Note: the PDK is modified. The flow below ran on ASAP7 with modified .lib files, in which the cells' delays, pin capacitances and power were randomly rescaled. The results are therefore not those of the original ASAP7. The other PDK files (.lef, .gds, wire RC) are unchanged.

### config.mk
export PLATFORM = asap7
export DESIGN_NAME = instr_fetch_seq_flat
export DESIGN_NICKNAME = d
export VERILOG_FILES = /design/src/rtl/instr_fetch_seq_pkg.sv /design/src/rtl/instr_fetch_seq_if.sv /design/src/rtl/instr_fetch_seq_cycle_lut.sv /design/src/rtl/instr_fetch_seq.sv /design/src/flat_wrapper.sv
export SDC_FILE = /design/constraint.sdc
export NUM_CORES = 1
export LEC_CHECK = 0
export ABC_CLOCK_PERIOD_IN_PS = 240
export BUFFER_PORTS_ARGS = -buffer_cell BUFx2_ASAP7_75t_R
export CORE_MARGIN = 2
export CORE_UTILIZATION = 50
export CORNER = TC
export DETAILED_ROUTE_END_ITERATION = 10
export GPL_ROUTABILITY_DRIVEN = 0
export PLACE_DENSITY = 0.81
export SETUP_SLACK_MARGIN = 20.0
export SKIP_LAST_GASP = 1
export SYNTH_ARGS = -nofsm -noshare
export SYNTH_HDL_FRONTEND = slang
export SYNTH_HIERARCHICAL = 1
export SYNTH_MINIMUM_KEEP_SIZE = 0
export SYNTH_SLANG_ARGS = --single-unit
export TC_NLDM_LIB_FILES = /design/modified/asap7sc7p5t_AO_RVT_TT_nldm_211120.lib /design/modified/asap7sc7p5t_INVBUF_RVT_TT_nldm_220122.lib /design/modified/asap7sc7p5t_OA_RVT_TT_nldm_211120.lib /design/modified/asap7sc7p5t_SIMPLE_RVT_TT_nldm_211120.lib /design/modified/asap7sc7p5t_SEQ_RVT_TT_nldm_220123.lib
export TNS_END_PERCENT = 20
### constraint.sdc
# times in ps, capacitances in fF
create_clock -name clk -period 240 [get_ports clk]
set_clock_uncertainty 15 [all_clocks]
set_input_delay 12 -clock clk [delete_from_list [all_inputs] [get_ports clk]]
set_output_delay 12 -clock clk [all_outputs]
set_load 0.5 [all_outputs]
### src/rtl/instr_fetch_seq_pkg.sv
// Shared definitions for the instruction fetch sequencer: class encodings,
// default per-class issue lengths and the fetch state type.
package cpu_pkg;

  localparam logic [1:0] CLS_HALT  = 2'b00;
  localparam logic [1:0] CLS_STD   = 2'b01;
  localparam logic [1:0] CLS_LOAD  = 2'b10;
  localparam logic [1:0] CLS_STORE = 2'b11;

  // Width of issue-cycle counts; counts must stay below 2**CYC_W - 1.
  localparam int unsigned CYC_W = 8;

  localparam int unsigned DEF_STD_CYCLES   = 3;
  localparam int unsigned DEF_LOAD_CYCLES  = 4;
  localparam int unsigned DEF_STORE_CYCLES = 3;

  typedef enum logic [2:0] {
    IDLE  = 3'd0,
    FETCH = 3'd1,
    LOAD  = 3'd2,
    ISSUE = 3'd3,
    HALT  = 3'd4
  } fetch_state_t;

endpackage

### src/rtl/instr_fetch_seq_if.sv
// Instruction ROM read port: the sequencer is master, the ROM is slave.
interface instr_fetch_seq_if #(
  parameter int unsigned INSTR_WIDTH = 20,
  parameter int unsigned PC_BITS     = 5
);
  logic [PC_BITS-1:0]     imem_addr;
  logic                   imem_rd_en;
  logic [INSTR_WIDTH-1:0] imem_rdata;

  modport master (output imem_addr, output imem_rd_en, input imem_rdata);
  modport slave  (input imem_addr, input imem_rd_en, output imem_rdata);
endinterface

### src/rtl/instr_fetch_seq_cycle_lut.sv
// Instruction class to issue-cycle count; HALT maps to 0.
module instr_cycle_lut
  import cpu_pkg::*;
#(
  parameter int unsigned STD_CYCLES   = DEF_STD_CYCLES,
  parameter int unsigned LOAD_CYCLES  = DEF_LOAD_CYCLES,
  parameter int unsigned STORE_CYCLES = DEF_STORE_CYCLES
) (
  input  logic [1:0]       cls,
  output logic [CYC_W-1:0] cycles
);

  // The sequencer needs one prefetch cycle before each boundary.
  if (STD_CYCLES < 2 || LOAD_CYCLES < 2 || STORE_CYCLES < 2) begin : g_bad_cycles
    $error("instr_cycle_lut: every issue-cycle count must be at least 2");
  end

  always_comb begin
    cycles = '0;
    case (cls)
      CLS_STD:   cycles = CYC_W'(STD_CYCLES);
      CLS_LOAD:  cycles = CYC_W'(LOAD_CYCLES);
      CLS_STORE: cycles = CYC_W'(STORE_CYCLES);
      default:   cycles = '0;
    endcase
  end

endmodule

### src/rtl/instr_fetch_seq.sv
// Program sequencer: fetches words from a synchronous ROM and holds each on
// instr for its class's issue length, prefetching so boundaries have no bubble.
module instr_fetch_seq
  import cpu_pkg::*;
#(
  parameter int unsigned INSTR_WIDTH  = 20,
  parameter int unsigned PC_BITS      = 5,
  parameter int unsigned STD_CYCLES   = DEF_STD_CYCLES,
  parameter int unsigned LOAD_CYCLES  = DEF_LOAD_CYCLES,
  parameter int unsigned STORE_CYCLES = DEF_STORE_CYCLES,
  parameter int unsigned CNT_WIDTH    = 16
) (
  input  logic                     clk,
  input  logic                     rst,
  input  logic                     start,
  instr_fetch_seq_if.master        imem,
  output logic [INSTR_WIDTH-1:0]   instr,
  output logic [PC_BITS-1:0]       pc,
  output logic                     busy,
  output logic                     halted,
  output logic [CNT_WIDTH-1:0]     retired
);

  localparam logic [PC_BITS-1:0]   PcOne  = PC_BITS'(1);
  localparam logic [CYC_W-1:0]     CycOne = CYC_W'(1);
  localparam logic [CYC_W-1:0]     CycTwo = CYC_W'(2);
  localparam logic [CNT_WIDTH-1:0] RetOne = CNT_WIDTH'(1);

  fetch_state_t     state;
  logic [CYC_W-1:0] cnt;
  logic [CYC_W-1:0] new_cycles;
  logic [1:0]       new_cls;
  logic             prefetch;

  assign new_cls = imem.imem_rdata[INSTR_WIDTH-1 -: 2];

  instr_cycle_lut #(
    .STD_CYCLES  (STD_CYCLES),
    .LOAD_CYCLES (LOAD_CYCLES),
    .STORE_CYCLES(STORE_CYCLES)
  ) u_cycle_lut (
    .cls   (new_cls),
    .cycles(new_cycles)
  );

  // Second-to-last issue cycle: read the next word so it lands at the boundary.
  assign prefetch = (state == ISSUE) && (cnt == CycTwo);

  always_comb begin
    imem.imem_rd_en = (state == FETCH) || prefetch;
    imem.imem_addr  = prefetch ? pc + PcOne : pc;
  end

  assign busy   = (state == FETCH) || (state == LOAD) || (state == ISSUE);
  assign halted = (state == HALT);

  always_ff @(posedge clk) begin
    if (!rst) begin
      state   <= IDLE;
      cnt     <= '0;
      instr   <= '0;
      pc      <= '0;
      retired <= '0;
    end else begin
      case (state)
        IDLE:  if (start) state <= FETCH;
        FETCH: state <= LOAD;
        LOAD: begin
          instr <= imem.imem_rdata;
          if (new_cls == CLS_HALT) begin
            state <= HALT;
          end else begin
            state <= ISSUE;
            // Extra cycle covers the CU's exit from its reset state.
            cnt   <= new_cycles + CycOne;
          end
        end
        ISSUE: begin
          if (cnt == CycOne) begin
            instr <= imem.imem_rdata;
            pc    <= pc + PcOne;
            if (retired != '1) retired <= retired + RetOne;
            if (new_cls == CLS_HALT) state <= HALT;
            else                     cnt   <= new_cycles;
          end else begin
            cnt <= cnt - CycOne;
          end
        end
        HALT:    state <= HALT;
        default: state <= IDLE;
      endcase
    end
  end

endmodule

### src/flat_wrapper.sv
// flat-port wrapper written by rule: the top's interface ports become plain ports
module instr_fetch_seq_flat import cpu_pkg::*;
#(
  parameter int unsigned INSTR_WIDTH  = 20,
  parameter int unsigned PC_BITS      = 5,
  parameter int unsigned STD_CYCLES   = DEF_STD_CYCLES,
  parameter int unsigned LOAD_CYCLES  = DEF_LOAD_CYCLES,
  parameter int unsigned STORE_CYCLES = DEF_STORE_CYCLES,
  parameter int unsigned CNT_WIDTH    = 16
)
  (clk, rst, start, instr, pc, busy, halted, retired, imem_imem_addr, imem_imem_rd_en, imem_imem_rdata);
  instr_fetch_seq_if #(.INSTR_WIDTH(INSTR_WIDTH), .PC_BITS(PC_BITS)) imem_i ();
  input  logic clk;
  input  logic rst;
  input  logic start;
  output logic [INSTR_WIDTH-1:0] instr;
  output logic [PC_BITS-1:0] pc;
  output logic busy;
  output logic halted;
  output logic [CNT_WIDTH-1:0] retired;
  output wire logic [$bits(imem_i.imem_addr)-1:0] imem_imem_addr;
  output wire logic [$bits(imem_i.imem_rd_en)-1:0] imem_imem_rd_en;
  input wire logic [$bits(imem_i.imem_rdata)-1:0] imem_imem_rdata;
  assign imem_imem_addr = imem_i.imem_addr;
  assign imem_imem_rd_en = imem_i.imem_rd_en;
  assign imem_i.imem_rdata = imem_imem_rdata;
  instr_fetch_seq #(.INSTR_WIDTH(INSTR_WIDTH), .PC_BITS(PC_BITS), .STD_CYCLES(STD_CYCLES), .LOAD_CYCLES(LOAD_CYCLES), .STORE_CYCLES(STORE_CYCLES), .CNT_WIDTH(CNT_WIDTH)) u_core (.clk(clk), .rst(rst), .start(start), .imem(imem_i), .instr(instr), .pc(pc), .busy(busy), .halted(halted), .retired(retired));
endmodule
### asap7_excerpts/config.mk
# Excerpt of asap7/config.mk
# The design's config.mk overrides what is set with ?=.
export DONT_USE_CELLS          = *x1p*_ASAP7* *xp*_ASAP7*
export DONT_USE_CELLS          += SDF* ICG*
export IO_PLACER_H             ?= M4
export IO_PLACER_V             ?= M5
export PLACE_DENSITY ?= 0.60
export MIN_ROUTING_LAYER       ?= M2
export MIN_CLK_ROUTING_LAYER   ?= M4
export MAX_ROUTING_LAYER       ?= M7
### asap7_excerpts/tech.lef
# Excerpt of asap7/lef/asap7_tech_1x_201209.lef
LAYER M1
  TYPE ROUTING ;
  DIRECTION VERTICAL ;
  PITCH 0.036 ;
  WIDTH 0.018 ;
END M1
LAYER M2
  TYPE ROUTING ;
  DIRECTION HORIZONTAL ;
  WIDTH 0.018 ;
  PITCH 0.045 0.036 ;
END M2
LAYER M3
  TYPE ROUTING ;
  DIRECTION VERTICAL ;
  PITCH 0.036 ;
  WIDTH 0.018 ;
END M3
LAYER M4
  TYPE ROUTING ;
  DIRECTION HORIZONTAL ;
  PITCH 0.048 ;
  WIDTH 0.024 ;
END M4
LAYER M5
  TYPE ROUTING ;
  DIRECTION VERTICAL ;
  PITCH 0.048 ;
  WIDTH 0.024 ;
END M5
LAYER M6
  TYPE ROUTING ;
  DIRECTION HORIZONTAL ;
  PITCH 0.064 ;
  WIDTH 0.032 ;
END M6
LAYER M7
  TYPE ROUTING ;
  DIRECTION VERTICAL ;
  PITCH 0.064 ;
  WIDTH 0.032 ;
  TYPE ROUTING ;
  DIRECTION VERTICAL ;
END M7
# Excerpt of asap7/lef/asap7sc7p5t_28_R_1x_220121a.lef
SITE asap7sc7p5t
  CLASS CORE ;
  SIZE 0.054 BY 0.270 ;
END asap7sc7p5t
### asap7_excerpts/setRC.tcl
# Excerpt of asap7/setRC.tcl
# kohm/um and fF/um, for estimates until the routed wires are extracted.
set_layer_rc -layer M2 -resistance 4.62311E-02 -capacitance 1.84542E-01
set_layer_rc -layer M3 -resistance 3.63251E-02 -capacitance 1.53955E-01
set_layer_rc -layer M4 -resistance 2.03083E-02 -capacitance 1.89434E-01
set_layer_rc -layer M5 -resistance 1.93005E-02 -capacitance 1.71593E-01
set_layer_rc -layer M6 -resistance 1.18619E-02 -capacitance 1.76146E-01
set_layer_rc -layer M7 -resistance 1.25311E-02 -capacitance 1.47030E-01
set_wire_rc -signal -resistance 3.23151E-02 -capacitance 1.73323E-01
set_wire_rc -clock -resistance 5.13971E-02 -capacitance 1.44549E-01
### asap7_excerpts/modified/cells.lib
/* Modified .lib (not the original ASAP7 values) */
/* An excerpt, not the whole library; the values are the modified ones that the flow read. It holds,
   for a selection of cell families, the type with the most instances after synthesis of run 1. It
   also covers part of the worst setup path after synthesis of run 1. Some of that path's arcs have
   their delay table, with only the index points near the path's slews and loads. The other tables
   are samples, cut to their first index points. All files have the units and conditions of the
   first. Everything else is left out. */
/* /design/modified/asap7sc7p5t_AO_RVT_TT_nldm_211120.lib (modified) */
library (asap7sc7p5t_AO_RVT_TT_nldm_211120) {
  delay_model : table_lookup;
  capacitive_load_unit (1,ff);
  leakage_power_unit : "1pW";
  time_unit : "1ps";
  voltage_unit : "1V";
  nom_voltage : 0.7;
  lu_table_template (delay_template_7x7_x1) {
    variable_1 : input_net_transition;
    variable_2 : total_output_net_capacitance;
  }
  cell (AO21x1_ASAP7_75t_R) {
    area : 0.08748;
    leakage_power () {
      value : 135.893;
    }
    pin (Y) {
      direction : output;
      function : "(A1 * A2) + (B)";
      timing () {
        related_pin : "A1";
        timing_sense : positive_unate;
        timing_type : combinational;
        cell_rise (delay_template_7x7_x1) {
          index_1 ("5, 10, 20");
          index_2 ("0.72, 1.44");
          values ( \
            "9.59224, 11.475", \
            "10.2296, 12.1114", \
            "11.4004, 13.2842" \
          );
        }
      }
    }
    pin (A1) {
      direction : input;
      capacitance : 0.544905;
      rise_capacitance : 0.544905;
      fall_capacitance : 0.536529;
    }
    pin (A2) {
      direction : input;
      capacitance : 0.55862;
      rise_capacitance : 0.55862;
      fall_capacitance : 0.558218;
    }
    pin (B) {
      direction : input;
      capacitance : 0.559322;
      rise_capacitance : 0.55322;
      fall_capacitance : 0.559322;
    }
  }
}
/* /design/modified/asap7sc7p5t_INVBUF_RVT_TT_nldm_220122.lib (modified) */
library (asap7sc7p5t_INVBUF_RVT_TT_nldm_211120) {
  lu_table_template (delay_template_7x7_x1) {
    variable_1 : input_net_transition;
    variable_2 : total_output_net_capacitance;
  }
  cell (BUFx2_ASAP7_75t_R) {
    area : 0.0729;
    leakage_power () {
      value : 163.711;
    }
    pin (Y) {
      direction : output;
      function : "A";
      timing () {
        related_pin : "A";
        timing_sense : positive_unate;
        timing_type : combinational;
        cell_rise (delay_template_7x7_x1) {
          index_1 ("5, 10, 20");
          index_2 ("1.44, 2.88, 5.76");
          values ( \
            "13.0257, 15.576, 20.1715", \
            "14.393, 16.8897, 21.5695", \
            "16.8779, 19.3914, 23.9667" \
          );
        }
      }
    }
    pin (A) {
      direction : input;
      capacitance : 0.55565;
      rise_capacitance : 0.55565;
      fall_capacitance : 0.555599;
    }
  }
  cell (INVx1_ASAP7_75t_R) {
    area : 0.04374;
    leakage_power () {
      value : 34.788;
    }
    pin (Y) {
      direction : output;
      function : "!A";
      timing () {
        related_pin : "A";
        timing_sense : negative_unate;
        timing_type : combinational;
        cell_rise (delay_template_7x7_x1) {
          index_1 ("5, 10");
          index_2 ("0.72, 1.44, 2.88");
          values ( \
            "5.94015, 8.46348, 13.3949", \
            "7.48145, 9.98967, 14.8891" \
          );
        }
      }
    }
    pin (A) {
      direction : input;
      capacitance : 0.756312;
      rise_capacitance : 0.756312;
      fall_capacitance : 0.755969;
    }
  }
}
/* /design/modified/asap7sc7p5t_OA_RVT_TT_nldm_211120.lib (modified) */
library (asap7sc7p5t_OA_RVT_TT_nldm_211120) {
  lu_table_template (delay_template_7x7_x1) {
    variable_1 : input_net_transition;
    variable_2 : total_output_net_capacitance;
  }
  power_lut_template (power_template_7x7_x1) {
    variable_1 : input_transition_time;
    variable_2 : total_output_net_capacitance;
  }
  cell (OA211x2_ASAP7_75t_R) {
    area : 0.11664;
    leakage_power () {
      value : 144.186;
    }
    pin (Y) {
      direction : output;
      function : "(A1 * B * C) + (A2 * B * C)";
      timing () {
        related_pin : "A1";
        timing_sense : positive_unate;
        timing_type : combinational;
        cell_rise (delay_template_7x7_x1) {
          index_1 ("5, 10");
          index_2 ("1.44, 2.88, 5.76");
          values ( \
            "14.3271, 16.6071, 20.414", \
            "15.0944, 17.3774, 21.1797" \
          );
        }
      }
      internal_power () {
        related_pin : "C";
        when : "(!A1 * A2 * B)";
        rise_power (power_template_7x7_x1) {
          index_1 ("5, 10");
          index_2 ("1.44, 2.88");
          values ( \
            "0.195223, 0.201635", \
            "0.193178, 0.199735" \
          );
        }
      }
    }
    pin (A1) {
      direction : input;
      capacitance : 0.717495;
      rise_capacitance : 0.710191;
      fall_capacitance : 0.717495;
    }
    pin (A2) {
      direction : input;
      capacitance : 0.759855;
      rise_capacitance : 0.759477;
      fall_capacitance : 0.759855;
    }
    pin (B) {
      direction : input;
      capacitance : 0.578904;
      rise_capacitance : 0.578904;
      fall_capacitance : 0.569697;
    }
    pin (C) {
      direction : input;
      capacitance : 0.594547;
      rise_capacitance : 0.594547;
      fall_capacitance : 0.581908;
    }
  }
}
/* /design/modified/asap7sc7p5t_SIMPLE_RVT_TT_nldm_211120.lib (modified) */
library (asap7sc7p5t_SIMPLE_RVT_TT_nldm_211120) {
  lu_table_template (delay_template_7x7_x1) {
    variable_1 : input_net_transition;
    variable_2 : total_output_net_capacitance;
  }
  power_lut_template (power_template_7x7_x1) {
    variable_1 : input_transition_time;
    variable_2 : total_output_net_capacitance;
  }
  cell (AND2x2_ASAP7_75t_R) {
    area : 0.08748;
    leakage_power () {
      value : 119.829;
    }
    pin (Y) {
      direction : output;
      function : "(A * B)";
    }
    pin (A) {
      direction : input;
      capacitance : 0.662157;
      rise_capacitance : 0.662157;
      fall_capacitance : 0.644041;
    }
    pin (B) {
      direction : input;
      capacitance : 0.721061;
      rise_capacitance : 0.720654;
      fall_capacitance : 0.721061;
    }
  }
  cell (AND3x2_ASAP7_75t_R) {
    area : 0.10206;
    pin (Y) {
      direction : output;
      function : "(A * B * C)";
      timing () {
        related_pin : "B";
        timing_sense : positive_unate;
        timing_type : combinational;
        cell_rise (delay_template_7x7_x1) {
          index_1 ("10, 20");
          index_2 ("1.44, 2.88");
          values ( \
            "24.9912, 28.6298", \
            "26.9874, 30.6106" \
          );
        }
      }
    }
    pin (A) {
      direction : input;
      capacitance : 0.808927;
      rise_capacitance : 0.807157;
      fall_capacitance : 0.808927;
    }
    pin (B) {
      direction : input;
      capacitance : 0.754603;
      rise_capacitance : 0.754603;
      fall_capacitance : 0.738936;
    }
    pin (C) {
      direction : input;
      capacitance : 0.800236;
      rise_capacitance : 0.800236;
      fall_capacitance : 0.783456;
    }
  }
  cell (NAND2x1_ASAP7_75t_R) {
    area : 0.08748;
    leakage_power () {
      value : 60.2154;
    }
    pin (Y) {
      direction : output;
      function : "(!A) + (!B)";
      timing () {
        related_pin : "B";
        timing_sense : negative_unate;
        timing_type : combinational;
        cell_rise (delay_template_7x7_x1) {
          index_1 ("20, 40, 80");
          index_2 ("0.72, 1.44");
          values ( \
            "11.8445, 14.9341", \
            "15.8206, 20.0359", \
            "21.4959, 27.3199" \
          );
        }
      }
      internal_power () {
        related_pin : "B";
        rise_power (power_template_7x7_x1) {
          index_1 ("5, 10");
          index_2 ("0.72, 1.44");
          values ( \
            "0.168689, 0.175399", \
            "0.162052, 0.16731" \
          );
        }
      }
    }
    pin (A) {
      direction : input;
      capacitance : 1.27734;
      rise_capacitance : 1.27734;
      fall_capacitance : 1.23062;
    }
    pin (B) {
      direction : input;
      capacitance : 1.27753;
      rise_capacitance : 1.27561;
      fall_capacitance : 1.27753;
    }
  }
  cell (NOR2x1_ASAP7_75t_R) {
    area : 0.08748;
    leakage_power () {
      value : 91.9103;
    }
    pin (Y) {
      direction : output;
      function : "(!A * !B)";
      timing () {
        related_pin : "A";
        timing_sense : negative_unate;
        timing_type : combinational;
        cell_rise (delay_template_7x7_x1) {
          index_1 ("5, 10, 20");
          index_2 ("0.72, 1.44, 2.88");
          values ( \
            "7.88173, 10.2644, 14.9582", \
            "9.15863, 11.5601, 16.2783", \
            "11.186, 13.8582, 18.6017" \
          );
        }
      }
    }
    pin (A) {
      direction : input;
      capacitance : 1.05143;
      rise_capacitance : 1.01193;
      fall_capacitance : 1.05143;
    }
    pin (B) {
      direction : input;
      capacitance : 1.06804;
      rise_capacitance : 1.06804;
      fall_capacitance : 1.06545;
    }
  }
  cell (OR3x1_ASAP7_75t_R) {
    area : 0.08748;
    leakage_power () {
      value : 102.738;
    }
    pin (Y) {
      direction : output;
      function : "(A) + (B) + (C)";
      timing () {
        related_pin : "B";
        timing_sense : positive_unate;
        timing_type : combinational;
        cell_fall (delay_template_7x7_x1) {
          index_1 ("20, 40");
          index_2 ("0.72, 1.44, 2.88, 5.76");
          values ( \
            "23.5342, 26.2604, 30.7706, 38.5944", \
            "26.9393, 29.6987, 34.2458, 42.0951" \
          );
        }
      }
    }
    pin (A) {
      direction : input;
      capacitance : 0.697981;
      rise_capacitance : 0.697981;
      fall_capacitance : 0.695506;
    }
    pin (B) {
      direction : input;
      capacitance : 0.652613;
      rise_capacitance : 0.639257;
      fall_capacitance : 0.652613;
    }
    pin (C) {
      direction : input;
      capacitance : 0.652951;
      rise_capacitance : 0.638348;
      fall_capacitance : 0.652951;
    }
  }
  cell (OR4x2_ASAP7_75t_R) {
    area : 0.11664;
    pin (Y) {
      direction : output;
      function : "(A) + (B) + (C) + (D)";
      timing () {
        related_pin : "D";
        timing_sense : positive_unate;
        timing_type : combinational;
        cell_fall (delay_template_7x7_x1) {
          index_1 ("20, 40, 80");
          index_2 ("5.76, 11.52");
          values ( \
            "45.9588, 55.0678", \
            "48.5048, 57.641", \
            "52.9182, 62.0445" \
          );
        }
      }
    }
    pin (A) {
      direction : input;
      capacitance : 0.701217;
      rise_capacitance : 0.701217;
      fall_capacitance : 0.70002;
    }
    pin (B) {
      direction : input;
      capacitance : 0.650861;
      rise_capacitance : 0.637032;
      fall_capacitance : 0.650861;
    }
    pin (C) {
      direction : input;
      capacitance : 0.647022;
      rise_capacitance : 0.633595;
      fall_capacitance : 0.647022;
    }
    pin (D) {
      direction : input;
      capacitance : 0.667571;
      rise_capacitance : 0.653053;
      fall_capacitance : 0.667571;
    }
  }
  cell (OR5x1_ASAP7_75t_R) {
    area : 0.11664;
    pin (Y) {
      direction : output;
      function : "(A) + (B) + (C) + (D) + (E)";
      timing () {
        related_pin : "E";
        timing_sense : positive_unate;
        timing_type : combinational;
        cell_fall (delay_template_7x7_x1) {
          index_1 ("10, 20");
          index_2 ("0.72, 1.44, 2.88");
          values ( \
            "35.3629, 38.7988, 44.336", \
            "36.7952, 40.2351, 45.7678" \
          );
        }
      }
    }
    pin (A) {
      direction : input;
      capacitance : 0.60966;
      rise_capacitance : 0.60966;
      fall_capacitance : 0.60805;
    }
    pin (B) {
      direction : input;
      capacitance : 0.554207;
      rise_capacitance : 0.540624;
      fall_capacitance : 0.554207;
    }
    pin (C) {
      direction : input;
      capacitance : 0.552247;
      rise_capacitance : 0.538275;
      fall_capacitance : 0.552247;
    }
    pin (D) {
      direction : input;
      capacitance : 0.55299;
      rise_capacitance : 0.539308;
      fall_capacitance : 0.55299;
    }
    pin (E) {
      direction : input;
      capacitance : 0.597014;
      rise_capacitance : 0.582341;
      fall_capacitance : 0.597014;
    }
  }
  cell (TIELOx1_ASAP7_75t_R) {
    area : 0.04374;
    leakage_power () {
      value : 2.08604;
    }
    pin (L) {
      direction : output;
      function : "0";
    }
  }
  cell (XNOR2x2_ASAP7_75t_R) {
    area : 0.16038;
    leakage_power () {
      value : 324.056;
    }
    pin (Y) {
      direction : output;
      function : "(A * B) + (!A * !B)";
      timing () {
        related_pin : "A";
        timing_sense : positive_unate;
        timing_type : combinational;
        when : "B";
        cell_rise (delay_template_7x7_x1) {
          index_1 ("5, 10, 20");
          index_2 ("1.44, 2.88, 5.76");
          values ( \
            "16.9815, 19.8474, 24.769", \
            "17.8769, 20.7424, 25.665", \
            "19.6202, 22.4762, 27.3805" \
          );
        }
      }
    }
    pin (A) {
      direction : input;
      capacitance : 1.0991;
      rise_capacitance : 1.09428;
      fall_capacitance : 1.0991;
    }
    pin (B) {
      direction : input;
      capacitance : 1.06259;
      rise_capacitance : 1.06259;
      fall_capacitance : 0.94442;
    }
  }
}
/* /design/modified/asap7sc7p5t_SEQ_RVT_TT_nldm_220123.lib (modified) */
library (asap7sc7p5t_SEQ_RVT_TT_nldm_220123) {
  lu_table_template (delay_template_7x7) {
    variable_1 : input_net_transition;
    variable_2 : total_output_net_capacitance;
  }
  power_lut_template (passive_power_template_7x1) {
    variable_1 : input_transition_time;
  }
  cell (DFFHQNx1_ASAP7_75t_R) {
    area : 0.2916;
    leakage_power () {
      value : 300.955;
    }
    pin (QN) {
      direction : output;
      function : "IQN";
      timing () {
        related_pin : "CLK";
        timing_sense : non_unate;
        timing_type : rising_edge;
        cell_fall (delay_template_7x7) {
          index_1 ("5, 10, 20");
          index_2 ("2.88, 5.76");
          values ( \
            "51.2821, 62.0929", \
            "52.7943, 63.6055", \
            "55.6402, 66.4542" \
          );
        }
      }
    }
    pin (CLK) {
      direction : input;
      capacitance : 0.636146;
      rise_capacitance : 0.635786;
      fall_capacitance : 0.636146;
      internal_power () {
        when : "(!D * !QN)";
        fall_power (passive_power_template_7x1) {
          index_1 ("5, 10, 20");
          values ( \
            "0.763203, 0.758639, 0.750793" \
          );
        }
      }
    }
    pin (D) {
      direction : input;
      capacitance : 0.748821;
      rise_capacitance : 0.748821;
      fall_capacitance : 0.744646;
    }
    ff (IQN,IQNN) {
      clocked_on : "CLK";
      next_state : "!D";
    }
  }
}
Results with the modified .lib:
---- Yosys cells after proc, flatten, opt, wreduce, memory -nomap -nowiden ----
Index checks and enable logic that the tools add are counted.
word-level totals
  word-level logic and storage cells ...... 50
  register bits after elaboration ......... 52
  output and inout bits ................... 49
  bits of input ports ..................... 23
cells by class
  reduce and logical (&&, ||, !) cells .... 13
  muxes and demuxes ....................... 13
  equal/unequal tests ..................... 15
  $add $sub $neg .......................... 4
operators with widths
  cell                   count
  $pmux 20 s2            1
  $mux 8                 3
  $mux 20                1
  $add 16x1->16 const B  1
  $ne 16x16->1 const B   1
  $pmux 8 s2             1
  $pmux 3 s5             1
  $mux 3                 4
  $reduce_and 3->1       3
  $eq 8x1->1 const B     1
  $eq 8x2->1 const B     1
  $ne 2x2->1 const B     4
  $sub 8x1->8 const B    1
  $eq 3x2->1 const B     2
  $pmux 3 s2             1
  $add 5x1->5 const B    1
  $mux 5                 1
  $add 3x1->4 const B    1
  $eq 2x2->1 const B     2
  $reduce_and 2->1       2
  $eq 3x1->1 const B     1
  $eq 3x3->1 const B     1
  $logic_not 3->1        1
  $logic_or 1x1->1       3
  6 further kinds        6

---- Longest topological paths before layout ----
Gate-level depths: netlist of run 1.
  depth in word-level cells ............... 6
  gate-level depth with buffers ........... 8
  mapped depth without buffers ............ 7

---- By module ----
Netlist of run 1, hierarchy kept.
by module, submodules not included
  module           cells each  times used  sequential area each (µm²)  area each (µm²)
  instr_fetch_seq  339         1           15.163                      42.092
  instr_cycle_lut  10          1           0.000                       0.758

---- Worst setup path after synthesis of run 1 ----
No wires, ideal clock.
  kind .................................... flip-flop to flip-flop
  start point ............................. register u_core.retired[0]
  end point ............................... register u_core.retired[14]
  period minus slack after synthesis ...... 246.6 ps
  setup slack ............................. -6.6 ps
  required time ........................... 207.6 ps
  path buffers ............................ 0
  library setup time ...................... 17.4 ps
  stages on the path, launching flop included .. 6
  arrival time ............................ 214.2 ps
  path through ............................ DFFHQNx1 OR4x2 OR3x1 OR5x1 NAND2x1 AND3x2
on the way
  longest elaborated chain between the ends .. 2
  elaborated cells on any way between the ends .. 3
  those cells by class .................... add/sub: 1; eq/ne: 1; reduce/logical: 1
ends and longest elaborated chain
  what                                                                   RTL line               source
  start, declared                                                        instr_fetch_seq.sv:21  output logic [CNT_WIDTH-1:0] retired
  start signal, assigned                                                 instr_fetch_seq.sv:82  if (retired != '1) retired <= retired + RetOne;
  parallel branches: the longest is 2 deep, another holds $add 16x1->16  --
Parallel ways; which one is timed is not known.
A chain may end at the register's enable or synchronous reset.

---- Worst setup path after layout of run 1 ----
  start point ............................. register u_core.state[1]
  end point ............................... output imem_imem_addr[2]
on the way
  longest elaborated chain between the ends .. 3
ends and longest elaborated chain
  what                    RTL line               source
  start, declared         instr_fetch_seq.sv:29  fetch_state_t state;
  start signal, assigned  instr_fetch_seq.sv:59  state <= IDLE;
  start signal, assigned  instr_fetch_seq.sv:66  IDLE: if (start) state <= FETCH;
  start signal, assigned  instr_fetch_seq.sv:67  FETCH: state <= LOAD;
  $eq 3x2->1              instr_fetch_seq.sv:47  assign prefetch = (state == ISSUE) && (cnt == CycTwo);
  $logic_and 1x1->1       instr_fetch_seq.sv:47
  $mux 5                  instr_fetch_seq.sv:51  imem.imem_addr = prefetch ? pc + PcOne : pc;
  end, declared           flat_wrapper.sv:21     output wire logic [$bits(imem_i.imem_addr)-1:0] imem_imem_addr;
No other way between the ends.

---- The excerpt's cells in the synthesized netlist of run 1 ----
instances and area
  cell type         count  area of all instances (µm²)
  INVx1             54     2.362
  DFFHQNx1          52     15.163
  OA211x2           34     3.966
  NAND2x1           33     2.887
  BUFx2             21     1.531
  OR3x1             18     1.575
  AND2x2            15     1.312
  AO21x1            14     1.225
  XNOR2x2           13     2.085
  NOR2x1            10     0.875
  OR4x2             2      0.233
  OR5x1             2      0.233
  AND3x2            1      0.102
  TIELOx1           1      0.044
  other types (24)  79     9.258
  all cells         349    42.851

---- Worst setup path after synthesis of run 1, arc by arc ----
No wires, ideal clock.
launch
  kind .................................... flip-flop to flip-flop
  launch clock arrival .................... 0.0 ps
arcs
  cell type  pins       edges         input slew (ps)  fanout  load capacitance (fF)  arc delay (ps)
  DFFHQNx1   CLK -> QN  rise -> fall  0.0              4       3.59                   52.4
  OR4x2      D -> Y     fall -> fall  34.3             7       5.84                   47.9
  OR3x1      B -> Y     fall -> fall  25.0             4       2.66                   31.0
  OR5x1      E -> Y     fall -> fall  18.8             3       2.79                   45.3
  NAND2x1    B -> Y     fall -> rise  23.5             1       0.75                   12.7
  AND3x2     B -> Y     rise -> rise  18.4             1       0.75                   24.9
end of the path
  arrival time ............................ 214.2 ps
  required time ........................... 207.6 ps
  setup slack ............................. -6.6 ps

Results with the modified .lib:
==> results of run 1 <==
[cells by family after synthesis]
kind of cell | count (synthesis) | synth area share, %
other | 1 | 0.102
AND/OR/NAND/NOR | 117 | 26.1
flip-flops | 52 | 35.4
AO/OA/AOI/OAI | 80 | 21.8
XOR/XNOR | 16 | 6.06
buffers and inverters | 83 | 10.6
[critical path, stage by stage, from the launching register on]
cell and delay (ps):
DFFHQNx2 72, OR3x1 31, OR4x2 44, OR3x1 29, XNOR2x1 16, BUFx3 14
[flip-flops by register name, indices dropped and copies added, names as in the netlist]
register	count
u_core/cnt	8
u_core/instr	20
u_core/pc	5
u_core/retired	16
u_core/state	3
[per-layer routing]
metal,vias to the layer above,global-route usage [%]
M3,262,15.4
M1,1539,-
M2,2076,15.8
M5,0,1.94
M6,0,0
M7,-,0
M4,39,2.41
[power breakdown]
part / leakage, nW / switching, W / internal, W
clock: 0.531 / 0.000102 / 0.0000260
combinational: 52.5 / 0.000156 / 0.000173
sequential: 15.1 / 0.0000245 / 0.000395
total: 68.2 / 0.000282 / 0.000594
[cell type report]
class                           count  area (um^2)
Inverter                           56         2.48
Clock inverter                      2        0.160
Tap cell                           66         1.92
Timing Repair Buffer              203         16.4
Sequential cell                    52         15.2
Tie cell                            5        0.219
Fill cell                         363         21.7
Multi-Input combinational cell    213         23.4
Clock buffer                        5        0.365
[final timing paths]
kind | from | end | slack (ps) | cells past startpoint
max | u_core/state[1]$_SDFFE_PN0P_ | imem_imem_addr[2] | -42 | 5
min | start | u_core/state[2]$_SDFFE_PN0P_ | 2 | 6
max reg2reg | u_core/cnt[7]$_SDFFE_PN0P_ | u_core/instr[13]$_SDFFE_PN0P_ | -22 | 8
min reg2reg | u_core/retired[11]$_SDFFE_PN0P_ | u_core/retired[11]$_SDFFE_PN0P_ | 35 | 1
[cells in the mapped netlist, types with 4 or more instances]
| library cell | instances | area [um^2] |
|---|---|---|
| DFFHQNx1 | 52 | 15.2 |
| NOR2x1 | 10 | 0.875 |
| AND2x2 | 15 | 1.31 |
| AOI211x1 | 5 | 0.875 |
| AND3x1 | 15 | 1.31 |
| OA21x2 | 12 | 1.22 |
| XNOR2x2 | 13 | 2.08 |
| NAND2x1 | 33 | 2.89 |
| AO221x1 | 4 | 0.583 |
| OA211x2 | 34 | 3.97 |
| AO21x1 | 14 | 1.22 |
| BUFx2 | 21 | 1.53 |
| OR4x1 | 4 | 0.408 |
| BUFx3 | 6 | 0.525 |
| INVx1 | 54 | 2.36 |
| OR3x1 | 18 | 1.57 |
[what timing repair did]
item,in CTS,in global routing
cloned,2,1
setup buffers,5,7
hold endpoints to repair,47,1
setup endpoints to repair,44,54
resized for setup,11,10
hold buffers,84,1
pin swaps,12,7
[placed cells by master (no fill, tap or decap), types with 5 or more instances in the layout]
cell / Yosys / routed
NOR2x1: 10 / 10
OA211x2: 34 / 34
BUFx3: 6 / 41
AOI211x1: 5 / 5
NAND2x1: 33 / 31
BUFx2: 21 / 155
XNOR2x2: 13 / 13
DFFHQNx1: 52 / 51
AND3x1: 15 / 15
TIELOx1: 1 / 5
AND2x2: 15 / 15
AO21x1: 14 / 14
OR3x1: 18 / 18
INVx1: 54 / 54
BUFx6f: 0 / 8
OA21x2: 12 / 12
[metrics by stage]
| stage | setup slack [ps] | hold slack (ps) | TNS, ps | cell area (um^2) | power, W |
|---|---|---|---|---|---|
| final | -42.1 | 1.96 | -571 | 60.1 | 0.000876 |
| after floorplan | -4.40 | 4.43 | -4.40 | 43.3 | 0.000631 |
| after detailed placement | 8.68 | 16.7 | 0 | 51.3 | 0.000692 |
| after global routing | -49.0 | 0.687 | -721 | 60.1 | 0.000899 |
| after global placement | 9.37 | 16.7 | 0 | 51.3 | 0.000689 |
| after CTS | -41.8 | 0.681 | -507 | 58.9 | 0.000850 |
==> metrics.log, run 1 <==
[metrics] Post-Synthesis Cell Area: 42.9 um^2
[metrics] Num Clock Sinks: 52
[metrics] synthesized instance count: 349
[metrics] clock period minus final worst setup slack: 282 ps
[metrics] M3 Routed Length: 566 um
[metrics] die outline height: 13.3 um
[metrics] period utilization: 118%
[metrics] post-DP HPWL: 714 um
[metrics] count of antenna diodes in the layout: 0
[metrics] startpoint-to-endpoint class of the critical path: reg2out
[metrics] post-synthesis sequential area ratio: 35.4%
[metrics] Max Transition Viols Final: 0
[metrics] total leakage power: 68.2 nW
[metrics] final hold violation count: 0
[metrics] H-tree depth: 2
[metrics] WL per Instance: 1.90 um
[metrics] clock slew seen by the registers of the worst setup and hold paths: 44 ps
[metrics] data required time at the worst endpoint: 213 ps
[metrics] failing checks: negative setup slack
[metrics] initial drt markers: 132
[metrics] Root Buffer Master: BUFx2
[metrics] Crit. End Element: output pin
[metrics] worst min path class: in2reg
[metrics] top routing layer used: M5
[metrics] global-route wire length before repair: 1.75 mm
[metrics] final instance count without filler cells: 602
[metrics] Worst-Margin Slew: 94.3 ps
[metrics] status: finished, violations left
[metrics] Core Rows: 33
[metrics] IO buf count: 71
[metrics] maximum capacitance violations: 0
[metrics] VDD IR-drop max: 5.57 mV
[metrics] M4 wirelength from detailed routing: 111 um
[metrics] Crit path arrival time: 255 ps
[metrics] number of warnings issued by yosys: 34
[metrics] clock buffers created by TritonCTS: 5
[metrics] detailed-route vias per instance: 6.50
[metrics] share of flip-flops with an asynchronous set or reset after synthesis: 0%
[metrics] global-route usage over all layers: 7.36%
[metrics] power density over cell area: 14600 mW/mm^2
[metrics] die area: 176 um^2
[metrics] I/O pin cnt: 72
[metrics] horizontal extent of the die: 13.3 um
[metrics] pin count of the biggest net entering global routing: 29
[metrics] clock tree from TritonCTS: done
[metrics] starting density of the core: 52.4%
[metrics] DRC Markers: 0
[metrics] number of synthesized register bits: 52
[metrics] via count of the first global-routing pass: 3600
[metrics] maximum achievable frequency: 3.55 GHz
[metrics] share of cells above drive strength 1: 56.5%
[metrics] top_reg_cell synth: DFFHQNx1
[metrics] RSZ-0062 raised after global routing: yes
[metrics] syn_area_per_cell: 0.123 um^2
[metrics] global route total overflow: 0
[metrics] post-layout utilization of the core: 73.5%
[metrics] worst slew slack as a fraction of its limit: 70.5%
[metrics] net count of the finished layout: 559
[metrics] total wirelength of the detailed-routed design: 1.14 mm
[metrics] total placed cells including tap cells: 495
[metrics] via count: 3916
[metrics] crit-path max FO: 6
[metrics] clock insertion delay at the later pin of the skew report: 48 ps
[metrics] CTS Buffer Depth: 2
[metrics] total of endpoints with negative setup slack in the final report: 32
[metrics] layout-stage area growth over the synthesis result: 40.3%
[metrics] placeable core area: 81.8 um^2
[metrics] CP startpoint kind: flop
[metrics] ANT nets after route: 0
[metrics] WL M2: 424 um
[metrics] worst path setup slack after routing: -42.1 ps
[metrics] number of iterations in the first detailed-routing pass: 4
[metrics] post-synthesis cell type count: 38
(Power assumes the default switching activity.)
==> inputs of run 2 (changes only) <==
--- a/config.mk
+++ b/config.mk
@@ -13,7 +13,9 @@
 export DETAILED_ROUTE_END_ITERATION = 10
 export GPL_ROUTABILITY_DRIVEN = 0
 export PLACE_DENSITY = 0.81
+export REMOVE_ABC_BUFFERS = 1
 export SETUP_SLACK_MARGIN = 20.0
+export SKIP_CTS_REPAIR_TIMING = 1
 export SKIP_LAST_GASP = 1
 export SYNTH_ARGS = -nofsm -noshare
 export SYNTH_HDL_FRONTEND = slang
Results with the modified .lib:
==> run 2 against run 1 <==
The run still ends with negative setup slack unresolved. Die area did not move. Total power barely moved. Final cell count shrank 0.50%. Core utilization is 0.98 points lower. Critical path type unchanged. Largest power group unchanged. Highest routed layer unchanged.
==> metrics.log, run 2 (synthesis results as in run 1) <==
[metrics] M4 wirelength from detailed routing: 122 um (+9.9%)
[metrics] Max Transition Viols Final: 0 (unchanged)
[metrics] Root Buffer Master: BUFx2
[metrics] CTS Buffer Depth: 2 (unchanged)
[metrics] WL per Instance: 1.97 um (+3.6%)
[metrics] share of cells above drive strength 1: 55.9% (-0.62 points)
[metrics] data required time at the worst endpoint: 213 ps (about the same)
[metrics] die area: 176 um^2 (unchanged)
[metrics] IO buf count: 71 (unchanged)
[metrics] pin count of the biggest net entering global routing: 31 (+6.9%)
[metrics] worst path setup slack after routing: -46.6 ps (-4.51 ps)
[metrics] clock slew seen by the registers of the worst setup and hold paths: 46 ps (about the same)
[metrics] status: finished, violations left
[metrics] Setup crit start: u_core/cnt[3]$_SDFFE_PN0P_
[metrics] WL M2: 361 um (-15%)
[metrics] total of endpoints with negative setup slack in the final report: 6 (-81%)
[metrics] Top Registers: u_core/instr (20), u_core/retired (16), u_core/cnt (8)
[metrics] global route total overflow: 0 (unchanged)
[metrics] placeable core area: 81.8 um^2 (unchanged)
[metrics] flip-flop count of the largest register, all copies and words added: 20 (unchanged)
[metrics] via count: 3919 (+0.077%)
[metrics] failing checks: negative setup slack
[metrics] R2R depth: 6 (-2)
[metrics] final hold violation count: 0 (unchanged)
[metrics] maximum capacitance violations: 0 (unchanged)
[metrics] register share of total power: 47.6% (-0.3 points)
[metrics] total area of multi-input combinational cells: 23.4 um^2 (about the same)
[metrics] DRC Markers: 0 (unchanged)
[metrics] crit-path max FO: 6 (unchanged)
[metrics] die outline height: 13.3 um (unchanged)
[metrics] starting density of the core: 52.4% (unchanged)
[metrics] RSZ-0062 raised after global routing: yes
[metrics] clock insertion delay at the later pin of the skew report: 48 ps (about the same)
[metrics] Crit. End Element: output pin
[metrics] beginning of the worst hold path: rst
[metrics] period utilization: 119% (+1.9 points)
[metrics] Critical Path End: imem_imem_addr[2]
[metrics] net count of the finished layout: 555 (-0.72%)
[metrics] Register-to-Register Setup Slack: 1 ps (+23 ps)
[metrics] total power after layout: 0.000877 W (about the same)
[metrics] VDD IR-drop max: 5.06 mV (-9.1%)
[metrics] via count of the first global-routing pass: 3037 (-16%)
[metrics] net switching component of the power: 0.000281 W (-0.25%)
[metrics] crit path cell chain: AND4x2 -> NAND2x2 -> OR4x2 -> OR3x1 -> XNOR2x1 -> BUFx3
[metrics] count of antenna diodes in the layout: 0 (unchanged)
[metrics] cell-internal power: 0.000595 W (+0.21%)
[metrics] total wirelength of the detailed-routed design: 1.18 mm (+3.1%)
[metrics] combinational share of power: 35.4% (-2.1 points)
[metrics] aggregate negative setup slack: -244 ps (+326 ps)
[metrics] cell family with the largest share of critical-path delay: simple AND/OR/NAND/NOR gates
[metrics] share of total power in the clock network: 17.0% (+2.4 points)
[metrics] Slowest-stage cell, CP: DFFHQNx1
[metrics] initial drt markers: 114 (-14%)
[metrics] Worst-Margin Slew: 102 ps (+8.22 ps)
[metrics] layout-stage area growth over the synthesis result: 38.4%
[metrics] FF-to-FF Start: u_core/cnt[3]$_SDFFE_PN0P_
[metrics] register area: 15.2 um^2 (about the same)
[metrics] ANT nets after route: 0 (unchanged)
[metrics] number of buffer and inverter instances along the worst setup path: 1 (unchanged)
[metrics] post-DP HPWL: 725 um (+1.6%)
[metrics] highest-count cells in the layout ignoring fill and taps: 155 x BUFx2, 53 x INVx1, 52 x DFFHQNx1
[metrics] worst min path class: in2reg
[metrics] H-tree depth: 2 (unchanged)
[metrics] endpoint of the worst-slack reg-to-reg timing path: u_core/retired[13]$_SDFFE_PN0P_
[metrics] global-route usage over all layers: 6.00% (-1.4 points)
[metrics] startpoint-to-endpoint class of the critical path: reg2out
[metrics] CP startpoint kind: flop
[metrics] worst slew slack as a fraction of its limit: 68.0% (-2.6 points)
[metrics] most common cell after layout, fill and taps aside: BUFx2
[metrics] sw frac: 32.1% (-0.099 points)
[metrics] total placed cells including tap cells: 496 (+0.20%)
[metrics] Num Clock Sinks: 52 (unchanged)
[metrics] global-route wire length before repair: 1.43 mm (-18%)
[metrics] clock tree from TritonCTS: done
[metrics] M3 Routed Length: 626 um (+11%)
[metrics] clock buffers created by TritonCTS: 5 (unchanged)
[metrics] Crit path arrival time: 260 ps (+5 ps)
[metrics] maximum achievable frequency: 3.49 GHz (-1.6%)
[metrics] number of iterations in the first detailed-routing pass: 4 (unchanged)
[metrics] detailed-route vias per instance: 6.54 (+0.58%)
[metrics] power density over cell area: 14800 mW/mm^2 (+1.4%)
[metrics] Max stage delay on crit path: 57 ps (-15 ps)
[metrics] clock period minus final worst setup slack: 287 ps (+4.51 ps)
[metrics] Core Rows: 33 (unchanged)
[metrics] total leakage power: 66.0 nW (-3.2%)
[metrics] final instance count without filler cells: 599 (-0.50%)
[metrics] Top reg by flops: u_core/instr
[metrics] filler cell count in the final layout: 347 (-4.4%)
[metrics] horizontal extent of the die: 13.3 um (unchanged)
[metrics] I/O pin cnt: 72 (unchanged)
[metrics] count of cell instances traversed by the critical path: 6 (+1)
## run 2: final cells by class
cell class	count	share of cell area [%]
Clock inverter	1	0.148
Tie cell	5	0.369
Tap cell	66	3.25
Clock buffer	7	1.11
Timing Repair Buffer	198	25.9
Multi-Input combinational cell	214	39.4
Sequential cell	52	25.6
Inverter	56	4.20
## run 2: how the worst min path moves through the flow
stage,end,slack (ps),depth (start not counted)
after floorplan,u_core/cnt[1]$_SDFFE_PN0P_,-5,1
after global placement,u_core/instr[14]$_SDFFE_PN0P_,17,2
after detailed placement,u_core/instr[15]$_SDFFE_PN0P_,17,2
after CTS,u_core/instr[16]$_SDFFE_PN0P_,-42,2
after global routing,u_core/state[1]$_SDFFE_PN0P_,2,3
final,u_core/state[1]$_SDFFE_PN0P_,1,3
## run 2: worst register-to-register path, stage delays in order (launching register included)
cell and delay [ps]:
DFFHQNx1 57, AND4x2 40, BUFx3 19, AND5x2 32, AND5x2 33, AND3x1 23
OA21x2 12
## run 2: metal layers
metal	up-vias	part of all wire [%]	track usage [%]
M5	0	5.8	2.53
M6	0	0	0
M2	2011	31	12.7
M4	62	10	1.49
M7	-	0	0
M1	1536	-	-
M3	310	53	12.3
## run 2: stage by stage
stage | util, % | area (um^2) | hold slack, ps | worst slack, ps
CTS | 63.5 | 51.9 | -42.2 | -52.0
floorplan | - | 41.0 | -4.54 | -49.3
detailed placement | 62.6 | 51.2 | 16.8 | 5.69
finish | 72.5 | 59.3 | 1.03 | -46.6
global route | 72.5 | 59.3 | 1.67 | -53.2
global placement | 62.6 | 51.2 | 16.7 | 8.44
## run 2: power groups by stage
stage               Combinational [W]  Clock, W  Sequential (W)
floorplan                    0.000175         0        0.000439
global placement             0.000258         0        0.000432
detailed placement           0.000260         0        0.000432
CTS                          0.000261  0.000146        0.000416
global route                 0.000321  0.000154        0.000419
finish                       0.000310  0.000149        0.000418
==> inputs of run 3 (changes only) <==
--- a/config.mk
+++ b/config.mk
@@ -10,6 +10,7 @@
 export CORE_MARGIN = 2
 export CORE_UTILIZATION = 50
 export CORNER = TC
+export CTS_BUF_LIST = BUFx16f_ASAP7_75t_R
 export DETAILED_ROUTE_END_ITERATION = 10
 export GPL_ROUTABILITY_DRIVEN = 0
 export PLACE_DENSITY = 0.81
Results with the modified .lib:
==> run 3 against run 2 <==
The run still ends with negative setup slack unresolved. Non-clock buffer count is 50 lower. Clock power is 76% higher. Core utilization is 3.4 points lower. Highest routed layer unchanged. Critical path type unchanged. Largest cell class unchanged. Die area stayed put.
==> metrics.log, run 3 (synthesis results as in run 1) <==
[metrics] WL M2: 332 um (-8.0%)
[metrics] Root Buffer Master: BUFx16f
[metrics] sw frac: 29.3% (-2.8 points)
[metrics] worst slew slack as a fraction of its limit: 69.6% (+1.7 points)
[metrics] Max stage delay on crit path: 48 ps (-9 ps)
[metrics] RSZ-0062 raised after global routing: yes
[metrics] flip-flop count of the largest register, all copies and words added: 20 (unchanged)
[metrics] Worst-Margin Slew: 97.2 ps (-5.33 ps)
[metrics] maximum achievable frequency: 3.80 GHz (+8.8%)
[metrics] Num Clock Sinks: 52 (unchanged)
[metrics] net switching component of the power: 0.000284 W (+1.1%)
[metrics] final hold violation count: 0 (unchanged)
[metrics] cell-internal power: 0.000685 W (+15%)
[metrics] WL per Instance: 1.85 um (-6.1%)
[metrics] clock slew seen by the registers of the worst setup and hold paths: 13 ps (-33 ps)
[metrics] via count: 3583 (-8.6%)
[metrics] count of antenna diodes in the layout: 0 (unchanged)
[metrics] total placed cells including tap cells: 496 (unchanged)
[metrics] via count of the first global-routing pass: 3098 (+2.0%)
[metrics] initial drt markers: 104 (-8.8%)
[metrics] data required time at the worst endpoint: 213 ps (about the same)
[metrics] share of cells above drive strength 1: 50.8% (-5.1 points)
[metrics] total leakage power: 63.3 nW (-4.2%)
[metrics] worst path setup slack after routing: -23.4 ps (+23.2 ps)
[metrics] H-tree depth: 2 (unchanged)
[metrics] final instance area: 56.5 um^2 (-4.7%)
[metrics] startpoint-to-endpoint class of the critical path: reg2out
[metrics] total wirelength of the detailed-routed design: 1.01 mm (-14%)
[metrics] register share of total power: 43.8% (-3.8 points)
[metrics] post-DP HPWL: 725 um (unchanged)
[metrics] net count of the finished layout: 504 (-9.2%)
[metrics] die outline height: 13.3 um (unchanged)
[metrics] CTS Buffer Depth: 2 (unchanged)
[metrics] Crit. End Element: output pin
[metrics] highest-count cells in the layout ignoring fill and taps: 106 x BUFx2, 55 x INVx1, 52 x DFFHQNx1
[metrics] global-route usage over all layers: 6.13% (+0.13 points)
[metrics] clock tree from TritonCTS: done
[metrics] IO buf count: 71 (unchanged)
[metrics] share of total power in the clock network: 27.1% (+10 points)
[metrics] period utilization: 110% (-9.7 points)
[metrics] Slowest-stage cell, CP: DFFHQNx1
[metrics] status: finished, violations left
[metrics] crit-path max FO: 6 (unchanged)
[metrics] area after detailed placement: 51.2 um^2 (unchanged)
[metrics] global-route wire length before repair: 1.44 mm (+1.3%)
[metrics] M3 Routed Length: 537 um (-14%)
[metrics] worst hold slack after final layout: 5.78 ps (+4.75 ps)
[metrics] VDD IR-drop max: 5.43 mV (+7.3%)
[metrics] total of endpoints with negative setup slack in the final report: 6 (unchanged)
[metrics] power density over cell area: 17200 mW/mm^2 (+16%)
[metrics] layout-stage area growth over the synthesis result: 31.8%
[metrics] Top Registers: u_core/instr (20), u_core/retired (16), u_core/cnt (8)
[metrics] DP Worst Slack: 5.69 ps (unchanged)
[metrics] crit path cell chain: AND4x2 -> NAND2x2 -> OR4x2 -> OR3x1 -> XNOR2x1 -> BUFx3
[metrics] clock buffers created by TritonCTS: 5 (unchanged)
[metrics] clock period minus final worst setup slack: 263 ps (-23.2 ps)
[metrics] most common cell after layout, fill and taps aside: BUFx2
[metrics] failing checks: negative setup slack
[metrics] global route total overflow: 0 (unchanged)
[metrics] Register-to-Register Setup Slack: 7 ps (+6 ps)
[metrics] Max Transition Viols Final: 0 (unchanged)
[metrics] combinational share of power: 29.1% (-6.3 points)
[metrics] pin count of the biggest net entering global routing: 31 (unchanged)
[metrics] Core Rows: 33 (unchanged)
[metrics] CP startpoint kind: flop
[metrics] M4 wirelength from detailed routing: 90 um (-26%)
[metrics] post-layout utilization of the core: 69.1% (-3.4 points)
[metrics] starting density of the core: 52.4% (unchanged)
[metrics] I/O pin cnt: 72 (unchanged)
[metrics] horizontal extent of the die: 13.3 um (unchanged)
[metrics] die area: 176 um^2 (unchanged)
[metrics] final instance count without filler cells: 548 (-8.5%)
[metrics] DRC Markers: 0 (unchanged)
[metrics] placeable core area: 81.8 um^2 (unchanged)
[metrics] maximum capacitance violations: 0 (unchanged)
[metrics] ANT nets after route: 0 (unchanged)
[metrics] detailed-route vias per instance: 6.54 (about the same)
[metrics] clock insertion delay at the later pin of the skew report: 33 ps (-15 ps)
[metrics] Crit path arrival time: 236 ps (-23 ps)
[metrics] Top reg by flops: u_core/instr
[metrics] number of iterations in the first detailed-routing pass: 4 (unchanged)
[metrics] worst min path class: in2reg
[run 3: cell types whose count changed in the layout (fill, tap and decap cells not counted), sizes merged]
cell	previous run	this run
OA21	13	12
BUF	205	153
INV	57	59
[run 3: path summary, 6_finish.rpt]
path         cells past startpoint                              end                             from
max                              6                imem_imem_addr[2]       u_core/cnt[3]$_SDFFE_PN0P_
min                              4    u_core/instr[14]$_SDFFE_PN0P_              imem_imem_rdata[14]
max reg2reg                      6  u_core/retired[13]$_SDFFE_PN0P_       u_core/cnt[3]$_SDFFE_PN0P_
min reg2reg                      1  u_core/retired[11]$_SDFFE_PN0P_  u_core/retired[11]$_SDFFE_PN0P_
[run 3: power groups by stage]
| stage | Clock, W | Combinational (W) | Sequential [W] |
|---|---|---|---|
| 6_report | 0.000262 | 0.000282 | 0.000425 |
| 5_1_grt | 0.000271 | 0.000295 | 0.000425 |
| 4_1_cts | 0.000263 | 0.000262 | 0.000424 |
| 3_5_place_dp | 0 | 0.000260 | 0.000432 |
| 3_3_place_gp | 0 | 0.000258 | 0.000432 |
| 2_1_floorplan | 0 | 0.000175 | 0.000439 |
[run 3: per-layer routing]
metal | share of wire, % | vias up | GRT usage [%]
M5 | 5.1 | 0 | 2.92
M2 | 33 | 1840 | 12.7
M7 | 0 | - | 0
M1 | - | 1432 | -
M4 | 8.9 | 59 | 1.56
M3 | 53 | 252 | 12.6
M6 | 0 | 0 | 0
[run 3: layout make-up]
type | instances | area (um^2)
clock buffer | 5 | 1.60
clock inverter | 3 | 0.190
fill | 377 | 25.3
inverter | 56 | 2.48
multi-input combinational | 213 | 23.3
sequential | 52 | 15.2
tap | 66 | 1.92
tie | 5 | 0.219
timing repair buffer | 148 | 11.6
[run 3: critical path, delay by kind of cell (launching register included)]
kind                   cells  cell delay [ps]
buffers and inverters      1               13
XOR/XNOR                   1               16
AND/OR/NAND/NOR            4              125
flip-flops                 1               48
[run 3: stage by stage]
stage | power [W] | setup TNS [ps]
final | 0.000970 | -104
after global routing | 0.000991 | -133
after CTS | 0.000949 | -114
after detailed placement | 0.000693 | 0
after global placement | 0.000690 | 0
after floorplan | 0.000614 | -1067
